`config.mk`:
```
export PLATFORM = ihp-sg13g2
export DESIGN_NAME = mux_scan_sequencer
export DESIGN_NICKNAME = d
export VERILOG_FILES = /design/src/rtl/mux_scan_pkg.sv /design/src/rtl/mux_scan_next_chan.sv /design/src/rtl/mux_scan_sequencer.sv
export SDC_FILE = /design/constraint.sdc
export NUM_CORES = 1
export LEC_CHECK = 0
export BUFFER_PORTS_ARGS = -buffer_cell sg13g2_buf_2
export CORE_UTILIZATION = 30
export CTS_CLUSTER_DIAMETER = 80
export CTS_CLUSTER_SIZE = 5
export DETAILED_ROUTE_END_ITERATION = 10
export SYNTH_ARGS = -nofsm -noshare
export SYNTH_HDL_FRONTEND = slang
export SYNTH_SLANG_ARGS = --single-unit
export TNS_END_PERCENT = 5
```
`constraint.sdc`:
```
create_clock -name clk -period 1.35 [get_ports clk]
set_input_delay 0.2025 -clock clk [delete_from_list [all_inputs] [get_ports clk]]
set_output_delay 0.2025 -clock clk [all_outputs]
set_load 0.02 [all_outputs]
```
`src/rtl/mux_scan_pkg.sv`:
```
// Shared types and constants for the 4:1 mux scan sequencer.
package mux_scan_pkg;

    localparam int unsigned NUM_CHAN = 4;
    localparam int unsigned SEL_W    = 2;

    typedef enum logic [1:0] {
        IDLE   = 2'd0,
        SETTLE = 2'd1,
        DONE   = 2'd2
    } scan_state_t;

endpackage

```
`src/rtl/mux_scan_next_chan.sv`:
```
// Combinational search for the lowest enabled channel strictly above the current one.
module mux_scan_next_chan
    import mux_scan_pkg::*;
(
    input  logic [NUM_CHAN-1:0] i_mask,
    input  logic [SEL_W-1:0]    i_cur,
    output logic [SEL_W-1:0]    o_next,
    output logic                o_found
);

    always_comb begin
        o_next  = '0;
        o_found = 1'b0;
        // Descending walk so the lowest qualifying channel is the last write.
        for (int i = NUM_CHAN - 1; i >= 0; i--) begin
            if (i > int'(i_cur) && i_mask[i]) begin
                o_next  = SEL_W'(i);
                o_found = 1'b1;
            end
        end
    end

endmodule

```
`src/rtl/mux_scan_sequencer.sv`:
```
// Steps a 4:1 mux select across enabled channels, sampling each after a settle delay.
// Optional samples_par output when MUX_SCAN_PARITY_EN is defined.
module mux_scan_sequencer
    import mux_scan_pkg::*;
#(
    parameter int unsigned SETTLE_CYCLES = 3
)
(
    input  logic                clk,
    input  logic                rst_n,
    input  logic                start,
    input  logic [NUM_CHAN-1:0] chan_mask,
    input  logic                mux_out,
    output logic                sel1,
    output logic                sel0,
    output logic                busy,
    output logic [NUM_CHAN-1:0] samples,
    output logic                samples_valid,
    input  logic                samples_ready
`ifdef MUX_SCAN_PARITY_EN
    ,
    output logic                samples_par
`endif
);

    // Counter holds remaining edges minus one, so zero marks the capture edge.
    localparam logic [3:0] RELOAD = 4'(SETTLE_CYCLES - 1);

    scan_state_t         r_state;
    logic [SEL_W-1:0]    r_sel;
    logic                r_busy;
    logic [NUM_CHAN-1:0] r_samples;
    logic                r_valid;
    logic [3:0]          r_cnt;
    logic [NUM_CHAN-1:0] r_mask;

    logic [SEL_W-1:0]    w_next;
    logic                w_found;
    logic [SEL_W-1:0]    w_above0;
    logic                w_above0_found;
    logic [SEL_W-1:0]    w_first;

    mux_scan_next_chan u_next_chan (
        .i_mask  (r_mask),
        .i_cur   (r_sel),
        .o_next  (w_next),
        .o_found (w_found)
    );

    // Lowest enabled channel of the incoming mask, used when a scan is accepted.
    mux_scan_next_chan u_first_chan (
        .i_mask  (chan_mask),
        .i_cur   ('0),
        .o_next  (w_above0),
        .o_found (w_above0_found)
    );

    assign w_first = chan_mask[0] ? '0 : w_above0;

    always_ff @(posedge clk or negedge rst_n) begin
        if (!rst_n) begin
            r_state   <= IDLE;
            r_sel     <= '0;
            r_busy    <= 1'b0;
            r_samples <= '0;
            r_valid   <= 1'b0;
            r_cnt     <= '0;
            r_mask    <= '0;
        end else begin
            case (r_state)
                IDLE: begin
                    if (start) begin
                        r_samples <= '0;
                        if (chan_mask != '0) begin
                            r_mask  <= chan_mask;
                            r_sel   <= w_first;
                            r_cnt   <= RELOAD;
                            r_busy  <= 1'b1;
                            r_state <= SETTLE;
                        end else begin
                            r_mask  <= '0;
                            r_valid <= 1'b1;
                            r_state <= DONE;
                        end
                    end
                end
                SETTLE: begin
                    if (r_cnt == '0) begin
                        r_samples[r_sel] <= mux_out;
                        if (w_found) begin
                            r_sel <= w_next;
                            r_cnt <= RELOAD;
                        end else begin
                            r_busy  <= 1'b0;
                            r_valid <= 1'b1;
                            r_state <= DONE;
                        end
                    end else begin
                        r_cnt <= r_cnt - 4'd1;
                    end
                end
                DONE: begin
                    if (samples_ready) begin
                        r_valid <= 1'b0;
                        r_sel   <= '0;
                        r_state <= IDLE;
                    end
                end
                default: begin
                    r_state <= IDLE;
                end
            endcase
        end
    end

    assign sel1          = r_sel[1];
    assign sel0          = r_sel[0];
    assign busy          = r_busy;
    assign samples       = r_samples;
    assign samples_valid = r_valid;

`ifdef MUX_SCAN_PARITY_EN
    assign samples_par = ^r_samples;
`endif

endmodule

```
==> reports/results.ini, run 1 <==
[run_status]
status = complete, no violations

[setup_path]
r2r_setup_slack_ns = 0.25
r2r_cells = 5
cp-endpoint = samples[1]$_DFFE_PN0P_
arrival_ns = 1.17
critPathLaunch = r_cnt[0]$_DFFE_PN0P_
critPathKind = reg2reg
crit_path_top_delay_cell = nor4_2
cp-end-kind = flop
critPathRequiredTime_ns = 1.42
r2r_start = r_cnt[0]$_DFFE_PN0P_
cpPeakStageDelay_ns = 0.27
start_kind = flop
r2r_end = samples[1]$_DFFE_PN0P_
cp_max_fo = 7
cp_common_cell = o21ai_1
crit_chain = nor4_2 -> nand2_1 -> a21o_1 -> o21ai_1 -> o21ai_1

[sta]
rsz0062_at_grt = no
tns_ns = 0
max_slew.worst_pin.slew_ns = 0.241
slew_headroom_pct = 90.4
hold_slack_ns = 0.193
final-max-slew-violation-count = 0
drv_fanout = 0
post-route-min-period_ns = 1.10
finalCritPeriodShare_pct = 81.6
max_freq_mhz = 908
fin_skew_ns = 0.00290
hold_viol_final = 0
final-setup-viol-count = 0

[power_and_ir_drop]
fin_total_pwr_mw = 2.10
powerDensity_nw_per_um2 = 1080
ir_drop_mv = 12.8
p_leak_nw = 218

[clock_network]
cts_buffers = 5
cts_sinks = 17
cts_hold_buf = 0
cts_tree = done
cts_buffer_depth = 2
cts-root-buf = buf_4
cts_setup_buffers = 0
postCtsResizedCells = 0
h-tree-depth = 2
insertion_delay_ns = 0.19
path_clk_slew_ns = 0.04

[floorplanning]
taps = 0
core_area_um2 = 5380
die_w_um = 110
start_util_pct = 31.6
fp-row-count = 19
dieArea_um2 = 12200
io_pins = 17
die_h_um = 110

[logic_synthesis]
ys_types = 25
ys_ff_latch = 17
ys_warn_count = 1
synth_seq_area_share_pct = 48.9
postSynthCellCount = 109
synth_fp_nets = 118
avgSynthCellArea_um2 = 15.6
syn_area_um2 = 1700

[global_routing]
grt_pass1_wl_um = 5250
grt_usage_pct = 3.95
antenna_found_initial = 0
grt_start_max_net_pins = 9
grt_overflow_total = 0
grt_pass1_vias = 887

[detailed_routing]
detail-route-antenna-nets = 0
drtPass1Iterations = 4
wirelength_um = 3150
wl_per_cell_um = 23.3
viasPerCell = 6.56
drt_iter0_markers = 60
drc_errors = 0
vias = 886

[worst_hold_path]
hold_path_class = in2reg
min_from = chan_mask[1]

[placed_design]
hpwl_um = 2550
port_buffers = 16
routabilityCongestion = 0.474

[cells_and_area]
fin_nets = 143
fill_cells = 376
area_growth_pct = 13.8
drive_gt1_share_pct = 18.5
utilization_pct = 36.0
antennaDiodeCount = 0

[run]
cap_violations = 0

-- cells in the mapped netlist, drive strengths merged --
| master | n | share of area [%] |
|---|---|---|
| or3 | 1 | 0.85 |
| a22oi | 2 | 1.3 |
| nor3 | 2 | 1.1 |
| buf | 3 | 2.1 |
| nor2b | 4 | 2.1 |
| or4 | 2 | 1.8 |
| nor2 | 5 | 2.3 |
| nand2 | 10 | 4.3 |
| and2 | 3 | 1.6 |
| nand3 | 3 | 1.6 |
| inv | 11 | 3.5 |
| nor4 | 1 | 1.3 |
| a21oi | 12 | 6.4 |
| dfrbpq | 17 | 49 |
| and3 | 1 | 0.75 |
| or2 | 1 | 0.53 |
| o21ai | 18 | 9.6 |
| nand2b | 3 | 1.6 |
| mux2 | 2 | 2.1 |
| nand4 | 1 | 0.64 |
| a221oi | 3 | 2.6 |
| a21o | 4 | 3.0 |
-- stage by stage --
stage | setup WS (ns) | std cells | instance area (um2)
global route | 0.136 | 135 | 1940
global placement | 0.280 | 127 | 1850
detailed placement | 0.254 | 127 | 1850
finish | 0.248 | 135 | 1940
CTS | 0.250 | 135 | 1940
floorplan | 0.393 | 109 | 1700
-- layout make-up --
cell class / instances / area, um2 / area share [%]
Clock inverter: 3 / 16.3 / 0.843
Inverter: 11 / 59.9 / 3.09
Timing Repair Buffer: 21 / 181 / 9.37
Sequential cell: 17 / 833 / 43.0
Multi-Input combinational cell: 78 / 773 / 39.9
Clock buffer: 5 / 72.6 / 3.75
-- how the worst min path moves through the flow --
stage                             endpoint  depth (start not counted)  slack (ns)
floorplan             r_cnt[3]$_DFFE_PN0P_                          1        0.28
global placement    samples[2]$_DFFE_PN0P_                          2        0.28
detailed placement  samples[0]$_DFFE_PN0P_                          2        0.29
CTS                  r_mask[1]$_DFFE_PN0P_                          3        0.19
global route         r_mask[1]$_DFFE_PN0P_                          3        0.19
finish               r_mask[1]$_DFFE_PN0P_                          3        0.19
-- power by group --
part	internal (mW)	total, mW	switching, mW
Combinational	0.299	0.730	0.431
Sequential	0.969	1.10	0.132
Clock	0.143	0.264	0.122
Total	1.41	2.10	0.684
-- registers in the layout, indices dropped and copies added (netlist names) --
name and flops:
busy 1, r_state 2, r_mask 3, samples 4
r_sel 2, samples_valid 1, r_cnt 4
-- logic make-up (layout without fill, tap and decap cells) --
kind of cell	Yosys count	in the layout	synth area share, %
compound gates	39	39	22.8
buf+inv	14	40	5.65
flops	17	17	48.9
mux	2	2	2.13
simple gates	37	37	20.5
-- worst max-delay path: cells and delay by family, from the launching register on --
kind | cells | cell delay [ns]
compound gates | 3 | 0.36
flops | 1 | 0.23
simple gates | 2 | 0.39
-- cell usage in the layout, fill, tap and decap left out --
cell type	synthesis	routed
or4_2	1	1
dfrbpq_1	17	17
or3_2	1	1
a21oi_1	12	12
nand3_1	3	3
a21o_1	4	4
nor2b_1	4	4
and3_1	1	1
nand4_1	1	1
a22oi_1	2	2
inv_1	11	14
nor2_2	1	1
nor3_1	2	2
nand2_1	10	10
a221oi_1	3	3
buf_1	1	5
nand2b_1	3	3
and2_1	3	3
or4_1	1	1
mux2_1	2	2
nor2_1	4	4
buf_4	2	5
or2_1	1	1
o21ai_1	18	18
buf_2	0	16
nor4_2	1	1
-- per-layer routing --
metal	routed length, um	track usage [%]	part of all wire, %
Metal2	1560	9.34	50
Metal3	1570	6.75	50
Metal5	7	0	0.22
Metal4	12	0	0.38
No activity file was read; power rests on OpenSTA's default activity.
==> run 2, diff against run 1 <==
- clock period: 1.35 -> 1.1 ns (I/O delays scaled with it)
==> reports/results.ini, run 2 (synthesis gave the netlist of run 1 again) <==
[sta]
fin_skew_ns = 0.00202  ; -0.000878 ns
setup_ws_ns = 0.0651  ; -0.183 ns
final-setup-viol-count = 0  ; unchanged
slew_headroom_pct = 90.2  ; -0.18 points
rsz0062_at_grt = yes
hold_slack_ns = 0.149  ; -0.0433 ns
max_freq_mhz = 966  ; +6.5%
drv_fanout = 0  ; unchanged
tns_ns = 0  ; unchanged
finalCritPeriodShare_pct = 94.1  ; +12 points
final-max-slew-violation-count = 0  ; unchanged
max_slew.worst_pin.slew_ns = 0.246  ; +0.00448 ns
post-route-min-period_ns = 1.03  ; -0.0669 ns
hold_viol_final = 0  ; unchanged

[cells_and_area]
fin_cells = 147  ; +8.9%
fin_nets = 155  ; +8.4%
drive_gt1_share_pct = 18.4  ; -0.15 points
layout_common_cells = o21ai_1 (18), dfrbpq_1 (17), buf_1 (17)
fin_area_um2 = 2020  ; +4.6%
utilization_pct = 37.7  ; +1.7 points
final_common_cell = o21ai_1
area_growth_pct = 19.0
antennaDiodeCount = 0  ; unchanged

[power_and_ir_drop]
fin_total_pwr_mw = 2.64  ; +26%
p_leak_nw = 217  ; -0.41%
powerDensity_nw_per_um2 = 1310  ; +21%
ir_drop_mv = 8.41  ; -34%

[global_routing]
grt_usage_pct = 4.14  ; +0.20 points
grt_pass1_wl_um = 5490  ; +4.5%
grt_pass1_vias = 944  ; +6.4%
use_metal2_pct = 9.07  ; -0.28 points
grt_start_max_net_pins = 9  ; unchanged
busiest_layer = Metal2
use_metal3_pct = 7.63  ; +0.88 points
use_metal4_pct = 0  ; unchanged
grt_overflow_total = 0  ; unchanged
antenna_found_initial = 0  ; unchanged

[floorplanning]
die_w_um = 110  ; unchanged
dieArea_um2 = 12200  ; unchanged
taps = 0  ; unchanged
start_util_pct = 31.6  ; unchanged
io_pins = 17  ; unchanged
die_h_um = 110  ; unchanged
fp-row-count = 19  ; unchanged
core_area_um2 = 5380  ; unchanged

[detailed_routing]
drt_iter0_markers = 49  ; -18%
drtPass1Iterations = 4  ; unchanged
viasPerCell = 5.86  ; -11%
drc_errors = 0  ; unchanged
wl_per_cell_um = 22.1  ; -5.5%
wirelength_um = 3240  ; +2.9%
vias = 861  ; -2.8%
detail-route-antenna-nets = 0  ; unchanged

[setup_path]
critPathKind = reg2reg
arrival_ns = 1.08  ; -0.09 ns
cp-end-kind = flop
cp_max_fo = 5  ; -2
start_kind = flop
critPathRequiredTime_ns = 1.15  ; -0.27 ns

[clock_network]
cts_hold_buf = 0  ; unchanged
cts_buffer_depth = 2  ; unchanged
path_clk_slew_ns = 0.04  ; about the same
cts_sinks = 17  ; unchanged
cts_tree = done
h-tree-depth = 2  ; unchanged
cts-root-buf = buf_4
insertion_delay_ns = 0.19  ; about the same
cts_buffers = 5  ; unchanged

[placed_design]
placed_area_um2 = 1930  ; +4.3%
dpl_worst_slack_ns = 0.0847  ; -0.170 ns
dpl.cell_count = 138  ; +8.7%
routabilityCongestion = 0.484  ; +1.9%
port_buffers = 16  ; unchanged
hpwl_um = 2580  ; +0.92%

[worst_hold_path]
hold_path_class = in2async

[run]
cap_violations = 0  ; unchanged

[run_status]
status = complete, no violations

## run 2: cell types whose count changed in the layout (fill, tap and decap cells not counted), sizes merged
| cell | delta |
|---|---|
| buf | +12 |
## run 2: repair_timing
item                                   4_1_cts  5_1_grt
endpoints found under the hold margin        0        0
setup endpoints to repair                    0        5
setup buffers                                0        1
gates resized for setup                      0        2
## run 2: critical path, cell delays in order, from the launching register on
cell,delay [ns]
dfrbpq_1,0.21
nor4_2,0.24
nand3_1,0.13
a21oi_1,0.09
a221oi_1,0.08
a221oi_1,0.15
## run 2: power by group
part / total (mW) / internal (mW) / switching (mW)
clock: 0.333 / 0.175 / 0.158
combinational: 1.02 / 0.427 / 0.594
sequential: 1.29 / 1.19 / 0.101
## run 2: layout make-up
type                       count  area, um2
timing repair buffer          33        269
clock inverter                 3       16.3
fill                         352       3350
clock buffer                   5       72.6
sequential                    17        833
inverter                      11       59.9
multi-input combinational     78        775
## run 2: worst paths after layout
kind / start / to / slack, ns / depth (start not counted)
hold / removal: rst_n / samples[3]$_DFFE_PN0P_ / 0.15 / 1
max in group asynchronous: rst_n / r_cnt[2]$_DFFE_PN0P_ / 0.66 / 2
min in group clk: chan_mask[2] / r_mask[2]$_DFFE_PN0P_ / 0.15 / 3
setup / recovery: r_cnt[2]$_DFFE_PN0P_ / r_sel[1]$_DFFE_PN0P_ / 0.07 / 5
setup reg to reg: r_cnt[2]$_DFFE_PN0P_ / r_sel[1]$_DFFE_PN0P_ / 0.07 / 5
hold reg to reg: samples[0]$_DFFE_PN0P_ / samples[0]$_DFFE_PN0P_ / 0.29 / 2
## run 2: metal layers
metal | part of all wire (%) | wire (um) | vias up
Metal5 | 0 | 0 | -
Metal1 | - | - | 473
Metal2 | 48 | 1550 | 376
Metal4 | 1.5 | 48 | 0
Metal3 | 51 | 1640 | 12
==> run 3, diff against run 2 <==
- CORE_UTILIZATION: 30 -> 35
==> reports/results.ini, run 3 (synthesis gave the netlist of run 1 again) <==
[placed_design]
routabilityCongestion = 0.451  ; -6.7%
port_buffers = 16  ; unchanged
hpwl_um = 2640  ; +2.6%
dpl.cell_count = 135  ; -2.2%

[setup_path]
cp-end-kind = flop
critPathRequiredTime_ns = 1.18  ; +0.03 ns
critPathKind = reg2reg
cp_max_fo = 5  ; unchanged
start_kind = flop
arrival_ns = 1.14  ; +0.06 ns

[cells_and_area]
fin_nets = 151  ; -2.6%
layout_common_cells = buf_2 (23), o21ai_1 (18), dfrbpq_1 (16)
final_common_cell = buf_2
multi_input_area_um2 = 773  ; -0.23%
antennaDiodeCount = 0  ; unchanged
regArea_um2 = 835  ; +0.22%
drive_gt1_share_pct = 19.6  ; +1.2 points
fin_cells = 143  ; -2.7%
area_growth_pct = 15.9
fill_cells = 297  ; -16%

[clock_network]
insertion_delay_ns = 0.20  ; about the same
h-tree-depth = 2  ; unchanged
cts_sinks = 17  ; unchanged
cts_buffers = 5  ; unchanged
cts-root-buf = buf_2
cts_tree = done
cts_buffer_depth = 2  ; unchanged
path_clk_slew_ns = 0.05  ; about the same

[floorplanning]
die_w_um = 105  ; -5.1%
start_util_pct = 36.2  ; +4.5 points
fp-row-count = 18  ; -1
die_h_um = 105  ; -5.1%
dieArea_um2 = 11000  ; -9.9%
core_area_um2 = 4700  ; -13%
taps = 0  ; unchanged
io_pins = 17  ; unchanged

[sta]
final-setup-viol-count = 0  ; unchanged
rsz0062_at_grt = no
max_freq_mhz = 944  ; -2.3%
tns_ns = 0  ; unchanged
drv_fanout = 0  ; unchanged
slew_headroom_pct = 90.5  ; +0.26 points
hold_viol_final = 0  ; unchanged
finalCritPeriodShare_pct = 96.3  ; +2.2 points
fin_skew_ns = 0.0122  ; +0.0102 ns
max_slew.worst_pin.slew_ns = 0.239  ; -0.00655 ns
post-route-min-period_ns = 1.06  ; +0.0240 ns
final-max-slew-violation-count = 0  ; unchanged

[power_and_ir_drop]
p_leak_nw = 179  ; -18%
intPower_mw = 1.69  ; -5.4%
power.switching_mw = 0.873  ; +2.4%
fin_total_pwr_mw = 2.57  ; -2.9%
pwr-share-seq_pct = 51.1  ; +2.3 points
clkPwrFrac_pct = 9.8  ; -2.8 points
ir_drop_mv = 11.8  ; +40%
powerDensity_nw_per_um2 = 1300  ; -0.31%
combinationalPowerShare_pct = 39.1  ; +0.5 points
sw_frac_of_total_pct = 34.0  ; +1.8 points

[run]
cap_violations = 0  ; unchanged

[worst_hold_path]
hold_path_class = in2async

[detailed_routing]
wirelength_um = 3380  ; +4.1%
viasPerCell = 6.25  ; +6.7%
vias = 894  ; +3.8%
drt_iter0_markers = 100  ; +100%
drc_errors = 0  ; unchanged
detail-route-antenna-nets = 0  ; unchanged
drtPass1Iterations = 4  ; unchanged
wl_per_cell_um = 23.6  ; +7.0%

[global_routing]
grt_pass1_vias = 895  ; -5.2%
antenna_found_initial = 0  ; unchanged
grt_usage_pct = 4.72  ; +0.58 points
grt_pass1_wl_um = 5400  ; -1.6%
grt_overflow_total = 0  ; unchanged
grt_start_max_net_pins = 9  ; unchanged

[run_status]
status = complete, no violations

==> run 3: cell types whose count changed in the layout (fill, tap and decap cells not counted), sizes merged <==
cell  change
buf       -4
==> run 3: final cells by class <==
cell class	instances	area share [%]
multi-input combinational	78	39.2
clock buffer	5	2.30
inverter	11	3.04
timing repair buffer	29	12.3
sequential	17	42.3
clock inverter	3	0.828
==> run 3: worst max-delay path, cell delays in order, from the launching register on <==
cell,delay [ns]
dfrbpq_1,0.22
nor4_2,0.22
nand2_1,0.15
a21o_1,0.19
o21ai_1,0.11
o21ai_1,0.06
==> run 3: worst paths after layout <==
kind	startpoint	end	slack (ns)	depth (start not counted)
setup reg to reg	r_cnt[2]$_DFFE_PN0P_	samples[1]$_DFFE_PN0P_	0.04	5
setup / recovery	r_cnt[2]$_DFFE_PN0P_	samples[1]$_DFFE_PN0P_	0.04	5
hold / removal	rst_n	samples[0]$_DFFE_PN0P_	0.14	1
hold reg to reg	samples[1]$_DFFE_PN0P_	samples[1]$_DFFE_PN0P_	0.31	2
min in group clk	chan_mask[2]	r_mask[2]$_DFFE_PN0P_	0.14	3
max in group asynchronous	rst_n	samples[3]$_DFFE_PN0P_	0.67	2
==> run 3: through the flow <==
| step | setup WS, ns | hold WS [ns] | util [%] | area [um2] |
|---|---|---|---|---|
| after floorplan | 0.143 | 0.261 | - | 1700 |
| after global placement | 0.114 | 0.282 | 40.6 | 1910 |
| after detailed placement | 0.0778 | 0.285 | 40.6 | 1910 |
| after CTS | 0.0557 | 0.129 | 41.9 | 1970 |
| after global routing | 0.00753 | 0.111 | 41.9 | 1970 |
| final | 0.0411 | 0.136 | 41.9 | 1970 |
==> run 3: layer usage <==
| metal | GRT usage (%) | up-vias | routed length (um) |
|---|---|---|---|
| Metal1 | - | 465 | - |
| Metal3 | 7.08 | 11 | 1470 |
| Metal4 | 0 | 0 | 64 |
| Metal5 | 0 | - | 0 |
| Metal2 | 12.5 | 418 | 1850 |
==> run 3: repair_timing <==
action	4_1_cts	5_1_grt
gates resized for setup	0	1
setup endpoints to repair	0	4
hold buffers	0	0
setup buffers	0	0
==> run 3: power groups by stage <==
stage / clock, mW / sequential (mW) / combinational [mW]
2_1_floorplan: 0 / 1.37 / 0.607
3_3_place_gp: 0 / 1.31 / 0.966
3_5_place_dp: 0 / 1.33 / 0.981
4_1_cts: 0.255 / 1.31 / 0.997
5_1_grt: 0.285 / 1.34 / 1.11
6_report: 0.251 / 1.31 / 1.00
